--- src/rtl/cpu_pkg.sv ---
// cpu_pkg: shared control-word layout, fetch/halt words, phase and next_state encodings.
//   Control word (CW_W=33 bits, MSB first):
//     alu_en, alu_bs, alu_fs[4:0], rf_b_en, sa[4:0], sb[4:0], da[4:0],
//     rf_w, ram_en, ram_w, pc_en, pc_fs[1:0], pc_is, status_ld, next_state[1:0]
//   The datapath sees bits [32:2] (31 bits); offsets below are cw_in positions.
//   Stall watchdog feature macro: CTRL_STALL_TIMEOUT_EN.
package cpu_pkg;
    localparam int CW_W    = 33;
    localparam int CWDP_W  = 31;
    localparam int CW_NS        = 0;
    localparam int CW_NS_W      = 2;
    localparam int CW_STATUS_LD = 2;
    localparam int CW_PC_IS     = 3;
    localparam int CW_PC_FS     = 4;
    localparam int CW_PC_FS_W   = 2;
    localparam int CW_PC_EN     = 6;
    localparam int CW_RAM_W     = 7;
    localparam int CW_RAM_EN    = 8;
    localparam int CW_RF_W      = 9;
    localparam int CW_DA        = 10;
    localparam int CW_SB        = 15;
    localparam int CW_SA        = 20;
    localparam int CW_REG_W     = 5;
    localparam int CW_RF_B_EN   = 25;
    localparam int CW_ALU_FS    = 26;
    localparam int CW_ALU_FS_W  = 5;
    localparam int CW_ALU_BS    = 31;
    localparam int CW_ALU_EN    = 32;
    localparam int STATUS_W     = 5;

    typedef logic [1:0] phase_t;
    localparam phase_t PH_FETCH = 2'b00;
    localparam phase_t PH_EXEC  = 2'b01;
    localparam phase_t PH_HALT  = 2'b10;

    typedef logic [CW_NS_W-1:0] next_state_t;
    localparam next_state_t NS_END = 2'b00;

    // Single-bit mask in cw_dp coordinates for a field at cw_in position p.
    function automatic logic [CWDP_W-1:0] dp_bit(input int p);
        return CWDP_W'(1) << (p - CW_NS_W);
    endfunction

    // Fetch word: read RAM at PC onto the bus, every write strobe off, PC held.
    localparam logic [CWDP_W-1:0] FETCH_CW = {
        1'b0, 1'b1, 5'b11111, 1'b0,
        5'd31, 5'd31, 5'd31,
        1'b0, 1'b1, 1'b0, 1'b0, 2'b00, 1'b0, 1'b0
    };
    localparam logic [CWDP_W-1:0] HALT_CW = FETCH_CW & ~dp_bit(CW_RAM_EN);

    // Fields forced to zero while a memory access stalls.
    localparam logic [CWDP_W-1:0] GATE_MASK =
        dp_bit(CW_RF_W) | dp_bit(CW_RAM_W) | dp_bit(CW_PC_FS) |
        dp_bit(CW_PC_FS + 1) | dp_bit(CW_STATUS_LD);
endpackage

--- src/rtl/control_sequencer_if.sv ---
// control_sequencer_if: decoder/datapath bundle around the sequencer.
//   master: sequencer side (consumes cw_in/k_in/status_in/databus/mem_ready,
//           drives ir/state/status/cw_dp/k_out/fetch/halted).
//   slave : decoder bank + datapath side.
interface control_sequencer_if;
    import cpu_pkg::*;
    logic [CW_W-1:0]     cw_in;
    logic [63:0]         k_in;
    logic [STATUS_W-1:0] status_in;
    logic [63:0]         databus;
    logic                mem_ready;
    logic [31:0]         ir;
    logic [1:0]          state;
    logic [STATUS_W-1:0] status;
    logic [CWDP_W-1:0]   cw_dp;
    logic [63:0]         k_out;
    logic                fetch;
    logic                halted;

    modport master (
        input  cw_in, k_in, status_in, databus, mem_ready,
        output ir, state, status, cw_dp, k_out, fetch, halted
    );
    modport slave (
        output cw_in, k_in, status_in, databus, mem_ready,
        input  ir, state, status, cw_dp, k_out, fetch, halted
    );
endinterface

--- src/rtl/control_sequencer_stall_watchdog.sv ---
// stall_watchdog: counts consecutive stalled cycles; flags timeout at 255 with stall still present.
//   clock, reset_n (sync, active-low), stall in; timeout out.
//   Used only when CTRL_STALL_TIMEOUT_EN is defined.
module stall_watchdog (
    input  logic clock,
    input  logic reset_n,
    input  logic stall,
    output logic timeout
);
    logic [7:0] cnt_q, cnt_d;

    // Saturate so a lingering stall never wraps back below the threshold.
    always_comb cnt_d = !stall ? 8'd0 : (cnt_q == 8'hFF ? cnt_q : cnt_q + 8'd1);

    always_ff @(posedge clock) begin
        if (!reset_n) cnt_q <= 8'd0;
        else          cnt_q <= cnt_d;
    end

    assign timeout = stall && cnt_q == 8'hFF;
endmodule

--- src/rtl/control_sequencer.sv ---
// control_sequencer: FETCH/EXEC/HALT instruction sequencer between decoder bank and datapath.
//   clock, reset_n (sync, active-low); bus: control_sequencer_if.master
//   (cw_in, k_in, status_in, databus, mem_ready in; ir, state, status, cw_dp,
//   k_out, fetch, halted out).
//   CTRL_STALL_TIMEOUT_EN: stall watchdog that moves to HALT after 256 stalled cycles.
module control_sequencer
    import cpu_pkg::*;
(
    input logic                 clock,
    input logic                 reset_n,
    control_sequencer_if.master bus
);
    phase_t              phase_q, phase_d;
    logic [31:0]         ir_q, ir_d;
    logic [1:0]          state_q, state_d;
    logic [STATUS_W-1:0] status_q, status_d;
    logic                exec_stall, stall, timeout;
    logic [CWDP_W-1:0]   cw_word;

    assign cw_word    = bus.cw_in[CW_W-1:CW_NS_W];
    assign exec_stall = phase_q == PH_EXEC && bus.cw_in[CW_RAM_EN] && !bus.mem_ready;
    assign stall      = (phase_q == PH_FETCH && !bus.mem_ready) || exec_stall;

`ifdef CTRL_STALL_TIMEOUT_EN
    stall_watchdog u_watchdog (
        .clock   (clock),
        .reset_n (reset_n),
        .stall   (stall),
        .timeout (timeout)
    );
`else
    assign timeout = 1'b0;
`endif

    always_comb begin
        phase_d  = phase_q;
        ir_d     = ir_q;
        state_d  = state_q;
        status_d = status_q;
        case (phase_q)
            PH_FETCH: begin
                if (bus.mem_ready) begin
                    ir_d    = bus.databus[31:0];
                    state_d = NS_END;
                    phase_d = PH_EXEC;
                end else if (timeout) begin
                    phase_d = PH_HALT;
                end
            end
            PH_EXEC: begin
                if (exec_stall) begin
                    phase_d = timeout ? PH_HALT : PH_EXEC;
                end else begin
                    status_d = bus.cw_in[CW_STATUS_LD] ? bus.status_in : status_q;
                    state_d  = bus.cw_in[CW_NS +: CW_NS_W];
                    phase_d  = bus.cw_in[CW_NS +: CW_NS_W] == NS_END ? PH_FETCH : PH_EXEC;
                end
            end
            PH_HALT: phase_d = PH_HALT;
            default: phase_d = PH_FETCH;
        endcase
    end

    always_ff @(posedge clock) begin
        if (!reset_n) begin
            phase_q  <= PH_FETCH;
            ir_q     <= 32'd0;
            state_q  <= NS_END;
            status_q <= '0;
        end else begin
            phase_q  <= phase_d;
            ir_q     <= ir_d;
            state_q  <= state_d;
            status_q <= status_d;
        end
    end

    assign bus.cw_dp  = phase_q == PH_EXEC ? (exec_stall ? cw_word & ~GATE_MASK : cw_word)
                      : phase_q == PH_HALT ? HALT_CW : FETCH_CW;
    assign bus.k_out  = phase_q == PH_EXEC ? bus.k_in : 64'd0;
    assign bus.fetch  = phase_q == PH_FETCH;
    assign bus.ir     = ir_q;
    assign bus.state  = state_q;
    assign bus.status = status_q;
`ifdef CTRL_STALL_TIMEOUT_EN
    assign bus.halted = phase_q == PH_HALT;
`else
    assign bus.halted = 1'b0;
`endif
endmodule

--- src/flat_wrapper.sv ---
// flat-port wrapper written by rule: the top's interface ports become plain ports
module control_sequencer_flat import cpu_pkg::*;
  (clock, reset_n, bus_cw_in, bus_k_in, bus_status_in, bus_databus, bus_mem_ready, bus_ir, bus_state, bus_status, bus_cw_dp, bus_k_out, bus_fetch, bus_halted);
  control_sequencer_if bus_i ();
  input logic clock;
  input logic reset_n;
  input wire logic [$bits(bus_i.cw_in)-1:0] bus_cw_in;
  input wire logic [$bits(bus_i.k_in)-1:0] bus_k_in;
  input wire logic [$bits(bus_i.status_in)-1:0] bus_status_in;
  input wire logic [$bits(bus_i.databus)-1:0] bus_databus;
  input wire logic [$bits(bus_i.mem_ready)-1:0] bus_mem_ready;
  output wire logic [$bits(bus_i.ir)-1:0] bus_ir;
  output wire logic [$bits(bus_i.state)-1:0] bus_state;
  output wire logic [$bits(bus_i.status)-1:0] bus_status;
  output wire logic [$bits(bus_i.cw_dp)-1:0] bus_cw_dp;
  output wire logic [$bits(bus_i.k_out)-1:0] bus_k_out;
  output wire logic [$bits(bus_i.fetch)-1:0] bus_fetch;
  output wire logic [$bits(bus_i.halted)-1:0] bus_halted;
  assign bus_i.cw_in = bus_cw_in;
  assign bus_i.k_in = bus_k_in;
  assign bus_i.status_in = bus_status_in;
  assign bus_i.databus = bus_databus;
  assign bus_i.mem_ready = bus_mem_ready;
  assign bus_ir = bus_i.ir;
  assign bus_state = bus_i.state;
  assign bus_status = bus_i.status;
  assign bus_cw_dp = bus_i.cw_dp;
  assign bus_k_out = bus_i.k_out;
  assign bus_fetch = bus_i.fetch;
  assign bus_halted = bus_i.halted;
  control_sequencer u_core (.clock(clock), .reset_n(reset_n), .bus(bus_i));
endmodule
--- config.mk ---
export PLATFORM = ihp-sg13g2
export DESIGN_NAME = control_sequencer_flat
export DESIGN_NICKNAME = d
export VERILOG_FILES = /design/src/rtl/cpu_pkg.sv /design/src/rtl/control_sequencer_if.sv /design/src/rtl/control_sequencer_stall_watchdog.sv /design/src/rtl/control_sequencer.sv /design/src/flat_wrapper.sv
export SDC_FILE = /design/constraint.sdc
export NUM_CORES = 1
export LEC_CHECK = 0
export ABC_CLOCK_PERIOD_IN_PS = 1500
export BUFFER_PORTS_ARGS = -buffer_cell sg13g2_buf_1
export CAP_MARGIN = 20
export CORE_UTILIZATION = 40
export CTS_CLUSTER_DIAMETER = 150
export DETAILED_ROUTE_END_ITERATION = 10
export GPL_TIMING_DRIVEN = 0
export PLACE_DENSITY = 0.88
export SLEW_MARGIN = 10
export SYNTH_ARGS = -nofsm -noshare
export SYNTH_HDL_FRONTEND = slang
export SYNTH_SLANG_ARGS = --single-unit
--- constraint.sdc ---
create_clock -name clock -period 1.5 [get_ports clock]
set_input_delay 0.15 -clock clock [delete_from_list [all_inputs] [get_ports clock]]
set_output_delay 0.15 -clock clock [all_outputs]
set_load 0.02 [all_outputs]
# Word-level counts from Yosys, hierarchy flattened
# Index checks and enable logic that the tools add are counted.
# classes
reduce_logical	9
mux	11
eq_ne	4
bitwise_logic	1
# ops
operator	n
$mux W64	1
$mux W31	1
$mux W2	4
$mux W8	1
$mux W7	1
$pmux W2 S3	1
$reduce_and A3 Y1	2
$logic_not A2 Y1	2
$ne A2 B2 Y1 const B	2
$pmux W2 S2	1
$eq A2 B1 Y1 const B	1
$eq A2 B2 Y1 const B	1
$logic_and A1 B1 Y1	2
$reduce_and A2 Y1	1
$reduce_bool A2 Y1	1
$logic_not A1 Y1	1
$mux W1	1
$not A1 Y1	1
# word_totals
elab_cells	29
output_inout_bits	136
register_bits	41

# Depth between registers and ports, before layout
# Gate-level depths: netlist of the first run.
# depth
ltp_word	5
mapped_depth	6
mapped_depth_nobuf	4

# Worst setup path after synthesis of the first run
# No wires, ideal clock.
# synth_path
path_kind	reg-to-output
from	register u_core.phase_q[0]
to	output bus_cw_dp[10]
t_arrival_ps	704
slack_ps	646
stages_incl_launch_ff	5
path_cell_list	dfrbpq_1 -> nor2b_2 -> buf_2 -> buf_2 -> nand2b_1
# synth_between
elab_chain_len	2
# synth_rtl
element	line_no	rtl
from (decl)	control_sequencer.sv:13	phase_t phase_q, phase_d;
from (signal assigned)	control_sequencer.sv:71	phase_q <= phase_d;
$eq A2 B1 Y1	control_sequencer.sv:78	assign bus.cw_dp = phase_q == PH_EXEC ? (exec_stall ? cw_word & ~GATE_MASK : cw_word)
$mux W31	control_sequencer.sv:78	
to (decl)	flat_wrapper.sv:15	output wire logic [$bits(bus_i.cw_dp)-1:0] bus_cw_dp;
# No other way between the ends.

# Worst setup path after layout of the first run
# layout_path
from	register u_core.phase_q[0]
to	output bus_k_out[61]
# layout_between
elab_chain_len	2
# layout_rtl
element	line_no	rtl
$eq A2 B1 Y1	control_sequencer.sv:80	assign bus.k_out = phase_q == PH_EXEC ? bus.k_in : 64'd0;
$mux W64	control_sequencer.sv:80	
to (decl)	flat_wrapper.sv:16	output wire logic [$bits(bus_i.k_out)-1:0] bus_k_out;
# No other way between the ends.

==> flow_metrics.tcl, run 1 <==
set metrics [dict create \
    die_x_um 141 \
    antenna_cells 0 \
    taps 0 \
    wl_mm 18.0 \
    critical_path_class "flip-flop to output port" \
    grtUsageTotal_pct 12.1 \
    synth_comb_area_leader "simple AND/OR/NAND/NOR gates" \
    syn_to_final_growth_pct 59.0 \
    synth-compound-area-share_pct 14.0 \
    first_pass_iters 4 \
    rr_worst_depth 7 \
    netlist-cell-type-count 23 \
    syn_inst 302 \
    cts_setup_buffers 0 \
    fin_util_pct 66.3 \
    min_period_ns 1.39 \
    use_metal4_pct 0.702 \
    r2r_slack_ns 0.38 \
    grt_max_degree 11 \
    status "finished clean" \
    cts_tree "built" \
    critPathRequiredTime_ns 1.35 \
    ys_ff_latch 41 \
    drt-initial-drc-count 245 \
    synthSimpleGateAreaFrac_pct 30.9 \
    root_buffer "buf_4" \
    hold_class "input port to flip-flop" \
    grt_pass1_vias 3254 \
    post-route-period-util_pct 92.8 \
    r2r-end "u_core.bus.ir[17]$_SDFFE_PN0P_" \
    dp_slack_ns 0.168 \
    tns_ns 0 \
    via_per_inst 5.02 \
    antenna_left 0 \
    coreArea_mm2 0.0108 \
    crit_arrival_ns 1.24 \
    cts_max_path_buffers 2 \
    yosys_warnings 1 \
    drv_fanout 0 \
    grt.busiest_layer "Metal2" \
    startpoint "u_core.phase_q[0]$_SDFFE_PN0P_" \
    antenna_found_initial 0 \
    slew_headroom_pct 92.2 \
    clock_skew_ns 0.00289 \
    synth.area.mux_share_pct 2.02 \
    drive_above_1_share_pct 7.63 \
    power_mw 2.64 \
    slew_violations 0 \
    fillerInstances 553 \
    grt_setup_unrepaired "false" \
    crit_path_end_kind "output port" \
    max_slew.worst_pin.slew_ns 0.196 \
    vias 3287 \
    htreeDepth 3 \
    port_buffers 270 \
    gp_congestion 0.804 \
    powerDensity_mw_per_mm2 370 \
    grt_use_metal2_pct 28.7 \
    grt_pass1_wl_mm 25.7 \
    maxCapViolCount 0 \
    routedWlPerCell_um 27.5 \
    nets 819 \
    synth_top_area_cell "dfrbpq_1" \
    p_leak_nw 271 \
    endpoint "bus_k_out[61]" \
    critPathLaunchType "flip-flop" \
    drc 0 \
    hold_viol 0 \
    synth_xor_area_share_pct 0 \
    ys_seq_area_share_pct 44.7 \
    path_clk_slew_ns 0.05 \
    hold_buffers 0 \
    avgSynthCellArea_um2 14.9 \
    grt_remaining_overflow 0 \
    reg2reg_from "u_core.phase_q[1]$_SDFFE_PN0P_" \
    cts_buffers 9 \
    netlist_area_mm2 0.00449 \
    insertion_delay_ns 0.23 \
    max_freq_mhz 719 \
    global_route.usage.metal3_pct 20.0 \
    start_util_pct 41.7 \
    hpwl_mm 16.1 \
    crit_fanout 8 \
    die-area_mm2 0.0199 \
    peakVddDrop_mv 5.56 \
    io_pins 305 \
    yosys-top-cells-area "dfrbpq_1, and2_1, a21oi_1, nand3_1, o21ai_1" \
    cts_sinks 41 \
    fp.dieH_um 141 \
    synth_top_area_share_pct 44.7 \
    setup_ws_ns 0.108 \
    setup_viol 0 \
    hold_ws_ns 0.0914 \
    rows 27 \
]
through the flow:
| step | cell area, um^2 | instances |
|---|---|---|
| after floorplan | 4780 | 342 |
| after global placement | 6740 | 612 |
| after detailed placement | 6910 | 635 |
| after CTS | 7080 | 651 |
| after global routing | 7140 | 655 |
| final | 7140 | 655 |
cell usage in the layout (no fill, tap or decap):
cell type,netlist,routed
nor4_1,1,1
and3_1,3,3
dfrbpq_2,0,1
buf_8,5,5
nor2b_2,1,1
dfrbpq_1,41,40
a21oi_1,35,35
nand2b_2,1,1
nor2b_1,2,2
buf_4,1,11
o21ai_1,32,32
nand2b_1,22,22
tiehi,1,41
nor2_1,3,3
nand3_1,34,34
inv_1,3,10
buf_2,15,30
a22oi_1,2,2
inv_4,1,1
and2_1,83,83
mux2_1,5,5
tielo,1,1
or2_1,1,1
buf_1,9,290
sequential cells by signal, summed over array words and instances (netlist names):
signal,flops
u_core.phase_q,2
u_core.bus.ir,32
u_core.bus.state,2
u_core.bus.status,5
final cells by class:
type	instances	area, um^2	area share, %
plain buffers	30	334	4.67
clock buffers	9	131	1.83
clock inverters	7	38.1	0.534
inverters	4	27.2	0.381
multi-input cells	225	2110	29.5
flip-flops and latches	41	2010	28.2
tie cells	42	305	4.27
repair buffers	297	2190	30.7
where the power goes:
| part | switching (mW) | internal (mW) | total [mW] |
|---|---|---|---|
| sequential | 0.0197 | 1.54 | 1.56 |
| combinational | 0.349 | 0.242 | 0.591 |
| clock | 0.253 | 0.234 | 0.487 |
critical path, stage by stage, from the launching register on:
cell	delay, ns
dfrbpq_2	0.22
nor2b_2	0.12
buf_2	0.11
buf_4	0.12
buf_2	0.09
buf_2	0.12
and2_1	0.11
buf_1	0.13
how the worst min path moves through the flow:
stage	start	end	slack, ns	depth (start not counted)
final	bus_databus[16]	u_core.bus.ir[16]$_SDFFE_PN0P_	0.09	3
after global routing	bus_databus[22]	u_core.bus.ir[22]$_SDFFE_PN0P_	0.06	3
after CTS	bus_databus[21]	u_core.bus.ir[21]$_SDFFE_PN0P_	0.08	3
after detailed placement	u_core.bus.ir[30]$_SDFFE_PN0P_	u_core.bus.ir[30]$_SDFFE_PN0P_	0.30	2
after global placement	u_core.bus.ir[6]$_SDFFE_PN0P_	u_core.bus.ir[6]$_SDFFE_PN0P_	0.29	2
after floorplan	bus_databus[14]	u_core.bus.ir[14]$_SDFFE_PN0P_	0.26	2
synthesized netlist by cell type:
cell type   n
mux2_1      5
tielo       1
a21oi_1    35
or2_1       1
nor2b_1     2
nor4_1      1
a22oi_1     2
nand3_1    34
and2_1     83
buf_2      15
nor2b_2     1
nand2b_1   22
tiehi       1
buf_8       5
dfrbpq_1   41
buf_1       9
inv_4       1
nand2b_2    1
o21ai_1    32
inv_1       3
nor2_1      3
buf_4       1
and3_1      3
kinds of logic after synthesis:
family,Yosys count
mux,5
compound gates,69
flops,41
buf+inv,34
other cells,2
simple gates,151
metal layers:
layer | up-vias | wire, um
Metal1 | 1693 | -
Metal2 | 1479 | 8370
Metal3 | 115 | 8840
Metal4 | 0 | 780
Metal5 | - | 0
repair_timing:
item | CTS | global route
resized for setup | 4 | 14
setup endpoints to repair | 32 | 48
pin swaps | 0 | 0
Power figures use the tool's default switching activity.
==> run 2, diff against run 1 <==
--- a/config.mk
+++ b/config.mk
@@ -5,6 +5,7 @@
 export SDC_FILE = /design/constraint.sdc
 export NUM_CORES = 1
 export LEC_CHECK = 0
+export ABC_AREA = 1
 export ABC_CLOCK_PERIOD_IN_PS = 1500
 export BUFFER_PORTS_ARGS = -buffer_cell sg13g2_buf_1
 export CAP_MARGIN = 20
@@ -12,7 +13,8 @@
 export CTS_CLUSTER_DIAMETER = 150
 export DETAILED_ROUTE_END_ITERATION = 10
 export GPL_TIMING_DRIVEN = 0
-export PLACE_DENSITY = 0.88
+export PLACE_DENSITY = 0.89
+export SETUP_SLACK_MARGIN = 0.2
 export SLEW_MARGIN = 10
 export SYNTH_ARGS = -nofsm -noshare
 export SYNTH_HDL_FRONTEND = slang
==> run 2 against run 1 <==
Against the previous run: critical path depth grew 2; final area grew 2.4%; largest cell class unchanged; hold slack gained 0.032 ns; register-to-register slack lost 0.02 ns; sequential share of layout area shrank 0.63 points; sequential power grew 3%; power grew 5.0%; worst setup slack gained 0.16 ns; highest routed layer is now Metal5; maximum frequency grew 13%; synthesized cell count grew 5.0%.
==> flow_metrics.tcl, run 2 <==
set metrics [dict create \
    min_period_ns 1.23 \
    cts_sinks 41 \
    max_slew.worst_pin.slew_ns 0.228 \
    syn_inst 317 \
    post-route-period-util_pct 82.0 \
    drive_above_1_share_pct 15.5 \
    cts_max_path_buffers 2 \
    drc 0 \
    coreArea_mm2 0.0106 \
    routedWlPerCell_um 25.4 \
    clock_skew_ns 0.00636 \
    grt_pass1_vias 3299 \
    nets 833 \
    yosys_warnings 1 \
    insertion_delay_ns 0.23 \
    ys_seq_area_share_pct 46.1 \
    r2r_slack_ns 0.36 \
    final_common_cell "buf_1" \
    first_pass_iters 4 \
    fp.dieH_um 139 \
    ys_ff_latch 41 \
    crit_fanout 8 \
    netlist-cell-type-count 22 \
    grt_pass1_wl_mm 24.3 \
    slew_violations 0 \
    slew_headroom_pct 90.9 \
    wl_metal3_mm 6.92 \
    metal4_length_um 816 \
    drt-initial-drc-count 172 \
    metal2Wirelength_mm 9.25 \
    synth_top_area_cell "dfrbpq_1" \
    seq_area_mm2 0.00201 \
    gp_congestion 0.680 \
    drv_fanout 0 \
    start_util_pct 41.2 \
    cts_tree "built" \
    p_leak_nw 249 \
    powerDensity_mw_per_mm2 380 \
    avgSynthCellArea_um2 13.8 \
    critical_path_class "flip-flop to output port" \
    syn_to_final_growth_pct 67.7 \
    wl_mm 17.0 \
    antenna_left 0 \
    hold_class "input port to flip-flop" \
    path_clk_slew_ns 0.04 \
    final_cell_mix "buf_1, nor2b_1, buf_2, inv_1, tiehi" \
    port_buffers 270 \
    io_pins 305 \
    die_x_um 139 \
    yosys-top-cells-area "dfrbpq_1, nor2b_1, a21oi_1, o21ai_1, inv_1" \
    cts_buffers 9 \
    critPathLaunchType "flip-flop" \
    peakVddDrop_mv 5.53 \
    max_freq_mhz 813 \
    ys.flop_type "dfrbpq_1" \
    grtUsageTotal_pct 11.5 \
    via_per_inst 4.82 \
    hold_viol 0 \
    vias 3224 \
    crit_arrival_ns 1.08 \
    fillerInstances 551 \
    crit_path_end_kind "output port" \
    antenna_cells 0 \
    rows 27 \
    htreeDepth 3 \
    grt_setup_unrepaired "false" \
    tns_ns 0 \
    netlist_area_mm2 0.00436 \
    largest_reg_flops 32 \
    setup_viol 0 \
    yosysMostFrequentCell "nor2b_1" \
    synth_top_area_share_pct 46.1 \
    hpwl_mm 14.7 \
    antenna_found_initial 0 \
    status "finished clean" \
    critPathRequiredTime_ns 1.35 \
    grt_max_degree 11 \
    die-area_mm2 0.0194 \
    synth_commonest_cells "nor2b_1, dfrbpq_1, inv_1" \
    grt_remaining_overflow 0 \
    root_buffer "buf_4" \
    taps 0 \
    multiInputGateArea_mm2 0.00191 \
    dp_slack_ns 0.222 \
    maxCapViolCount 0 \
    setup_ws_ns 0.271 \
]
[run 2: cell type report]
class                   count  area share (%)
inverters                  44            3.40
repair buffers            296            32.5
clock buffers               9            1.79
clock inverters             7           0.521
tie cells                  42            4.17
multi-input cells         205            26.2
plain buffers              25            3.95
flip-flops and latches     41            27.5
[run 2: layer usage]
metal   global-route usage [%]  up-vias  part of all wire [%]
Metal1                       -     1664                     -
Metal2                    30.5     1427                    54
Metal4                   0.216        2                   4.8
Metal3                    16.9      131                    41
Metal5                       0        -                 0.029
[run 2: repair_timing]
| item | in CTS | in global routing |
|---|---|---|
| setup endpoints to repair | 40 | 74 |
| hold endpoints to repair | 0 | 0 |
| gates resized for setup | 40 | 45 |
| hold buffers | 0 | 0 |
| setup buffers | 3 | 1 |
[run 2: cells by family (layout without fill, tap and decap cells)]
family	count (synthesis)	count (layout)	share of synthesized area (%)
AND/OR/NAND/NOR	138	138	28.9
buffers and inverters	69	381	10.8
AO/OA/AOI/OAI	67	67	13.9
flip-flops	41	41	46.1
other	2	42	0.333
[run 2: path summary, 6_finish.rpt]
path	from	endpoint	cells after the start
worst min register to register	u_core.bus.ir[2]$_SDFFE_PN0P_	u_core.bus.ir[2]$_SDFFE_PN0P_	2
worst min-delay path	bus_databus[1]	u_core.bus.ir[1]$_SDFFE_PN0P_	3
worst max-delay path	u_core.phase_q[1]$_SDFFE_PN0P_	bus_k_out[61]	9
worst max register to register	u_core.phase_q[1]$_SDFFE_PN0P_	u_core.bus.ir[10]$_SDFFE_PN0P_	9
[run 2: metrics by stage]
| stage | instance area (um^2) | util [%] | power (mW) | hold WS [ns] | instances |
|---|---|---|---|---|---|
| detailed placement | 6760 | 63.9 | 2.23 | 0.278 | 648 |
| floorplan | 4650 | - | 1.96 | 0.291 | 357 |
| global route | 7310 | 69.1 | 2.89 | 0.106 | 669 |
| global placement | 6610 | 62.5 | 2.19 | 0.273 | 627 |
| finish | 7310 | 69.1 | 2.78 | 0.124 | 669 |
| CTS | 7040 | 66.6 | 2.73 | 0.111 | 667 |
[run 2: critical path: stages (launching register included)]
cell and delay, ns:
dfrbpq_2 0.20, inv_2 0.04, nand2_2 0.05, buf_8 0.09, buf_8 0.08, buf_16 0.07, buf_8 0.08, buf_16 0.08
nor2b_1 0.06, buf_2 0.12
[run 2: power by group]
group	switching [mW]	internal, mW	total [mW]
Sequential	0.0240	1.57	1.60
Clock	0.252	0.234	0.486
Combinational	0.391	0.302	0.692
==> run 3, diff against run 2 <==
--- a/config.mk
+++ b/config.mk
@@ -6,14 +6,14 @@
 export NUM_CORES = 1
 export LEC_CHECK = 0
 export ABC_AREA = 1
-export ABC_CLOCK_PERIOD_IN_PS = 1500
+export ABC_CLOCK_PERIOD_IN_PS = 1300
 export BUFFER_PORTS_ARGS = -buffer_cell sg13g2_buf_1
 export CAP_MARGIN = 20
-export CORE_UTILIZATION = 40
+export CORE_UTILIZATION = 37
 export CTS_CLUSTER_DIAMETER = 150
 export DETAILED_ROUTE_END_ITERATION = 10
 export GPL_TIMING_DRIVEN = 0
-export PLACE_DENSITY = 0.89
+export PLACE_DENSITY = 0.83
 export SETUP_SLACK_MARGIN = 0.2
 export SLEW_MARGIN = 10
 export SYNTH_ARGS = -nofsm -noshare
==> constraint.sdc (replaced) <==
create_clock -name clock -period 1.3 [get_ports clock]
set_input_delay 0.13 -clock clock [delete_from_list [all_inputs] [get_ports clock]]
set_output_delay 0.13 -clock clock [all_outputs]
set_load 0.02 [all_outputs]
==> run 3 against run 2 <==
Against the previous run: via count up 9.5%; worst setup slack got worse by 0.25 ns; clock skew decreased by 0.00095 ns; sequential power up 15%; non-clock buffer count increased by 28; critical path type unchanged; critical endpoint is now bus_cw_dp[5].
==> flow_metrics.tcl, run 3 (synthesized netlist as in run 2, its figures left out) <==
set metrics [dict create \
    status "finished clean" \
    power_mw 3.63 \
    grt.busiest_layer "Metal2" \
    hold_viol 0 \
    antenna_left 0 \
    io_pins 305 \
    p_leak_nw 243 \
    pwr-share-seq_pct 50.8 \
    max_slew.worst_pin.slew_ns 0.239 \
    drive_above_1_share_pct 31.9 \
    crit_arrival_ns 1.15 \
    peakVddDrop_mv 6.70 \
    grt_pass1_wl_mm 24.5 \
    pwr-share-comb_pct 33.4 \
    wl_mm 20.7 \
    final_cell_mix "buf_1, buf_8, buf_2, nor2b_2, inv_1" \
    critPathRequiredTime_ns 1.17 \
    port_buffers 270 \
    max_freq_mhz 779 \
    vias 3531 \
    grt_remaining_overflow 0 \
    powerDensity_mw_per_mm2 391 \
    fillerInstances 453 \
    cts_buffers 9 \
    routedWlPerCell_um 29.8 \
    grt_max_degree 11 \
    critPathLaunchType "flip-flop" \
    max_stage_delay_ns 0.22 \
    slew_violations 0 \
    htreeDepth 3 \
    post_dp_cell_area_mm2 0.00676 \
    dp_cells 647 \
    critical_path_class "flip-flop to output port" \
    tns_ns 0 \
    maxCapViolCount 0 \
    dp_slack_ns 0.0321 \
    clock_skew_ns 0.00541 \
    fin_cells 697 \
    use_metal4_pct 0.159 \
    min_period_ns 1.28 \
    die-area_mm2 0.0206 \
    fin_util_pct 81.1 \
    cts_max_path_buffers 2 \
    path_clk_slew_ns 0.05 \
    root_buffer "buf_4" \
    setup_viol 0 \
    grt_pass1_vias 3258 \
    cts_sinks 41 \
    grt_setup_unrepaired "true" \
    grtUsageTotal_pct 11.0 \
    startpoint "u_core.phase_q[0]$_SDFFE_PN0P_" \
    via_per_inst 5.07 \
    hold_class "input port to flip-flop" \
    start_util_pct 38.1 \
    first_pass_iters 4 \
    antenna_cells 0 \
    fp.dieH_um 144 \
    r2r_slack_ns 0.18 \
    drv_fanout 0 \
    reg2reg_from "u_core.phase_q[0]$_SDFFE_PN0P_" \
    antenna_found_initial 0 \
    grt_use_metal2_pct 29.6 \
    p_sw_share_pct 24.3 \
    rows 28 \
    worstPathCellList "inv_4 > nor2_2 > buf_1 > nand3_1 > buf_4 > buf_8 > and3_1 > buf_8" \
    cts_tree "built" \
    die_x_um 144 \
    p_switching_mw 0.880 \
    gp_congestion 0.639 \
    crit_fanout 5 \
    slew_headroom_pct 90.5 \
    hpwl_mm 14.6 \
    coreArea_mm2 0.0114 \
    insertion_delay_ns 0.23 \
    nets 861 \
    taps 0 \
    post-route-period-util_pct 98.8 \
    p_int_mw 2.75 \
    worst_path_max_delay_cell "dfrbpq_2" \
    hold_ws_ns 0.0992 \
    drc 0 \
    global_route.usage.metal3_pct 16.0 \
    setup_ws_ns 0.0157 \
    worstHoldStart "bus_databus[27]" \
    crit_path_end_kind "output port" \
    drt-initial-drc-count 257 \
    largest_reg_flops 32 \
    crit_top_cell "buf_8" \
    final_area_mm2 0.00927 \
    p_clk_share_pct 15.8 \
    final_common_cell "buf_1" \
    syn_to_final_growth_pct 113 \
]
-- run 3: cell count changes in the layout (fill, tap and decap cells not counted), sizes merged --
cell	delta
buf	+28
-- run 3: final timing paths --
kind	cells past startpoint	endpoint
max	8	bus_cw_dp[5]
min	3	u_core.bus.ir[27]$_SDFFE_PN0P_
max reg2reg	10	u_core.bus.status[4]$_SDFFE_PN0P_
min reg2reg	2	u_core.bus.ir[5]$_SDFFE_PN0P_
-- run 3: timing repair --
item,in CTS,in global routing
setup buffers,20,12
hold endpoints to repair,0,0
resized for setup,145,165
hold buffers,0,0
pin swaps,3,8
cloned,0,0
endpoints found under the setup margin,111,117
-- run 3: power by group through the flow --
stage	clock [mW]	combinational, mW	sequential, mW
floorplan	0	0.353	1.91
global placement	0	0.675	1.86
detailed placement	0	0.710	1.86
CTS	0.581	0.879	1.84
global route	0.635	1.27	1.85
finish	0.573	1.21	1.84
-- run 3: critical path: cells and delay by family, from the launching register on --
| kind | cells | cell delay [ns] |
|---|---|---|
| DFF | 1 | 0.22 |
| and+or+nand+nor | 3 | 0.29 |
| buffers and inverters | 5 | 0.40 |
-- run 3: metal layers --
metal	share of wire (%)	vias to the layer above	routed length [um]
Metal1	-	1725	-
Metal2	58	1642	12100
Metal3	36	164	7450
Metal4	5.8	0	1210
Metal5	0	-	0
-- run 3: final cells by class --
class / count / area, um^2 / share of cell area (%)
clock buffer: 9 / 131 / 1.41
clock inverter: 7 / 38.1 / 0.411
multi-input combinational: 205 / 2060 / 22.3
sequential: 41 / 2010 / 21.7
inverter: 44 / 249 / 2.68
timing repair buffer: 324 / 3920 / 42.3
buffer: 25 / 552 / 5.95
tie: 42 / 305 / 3.29
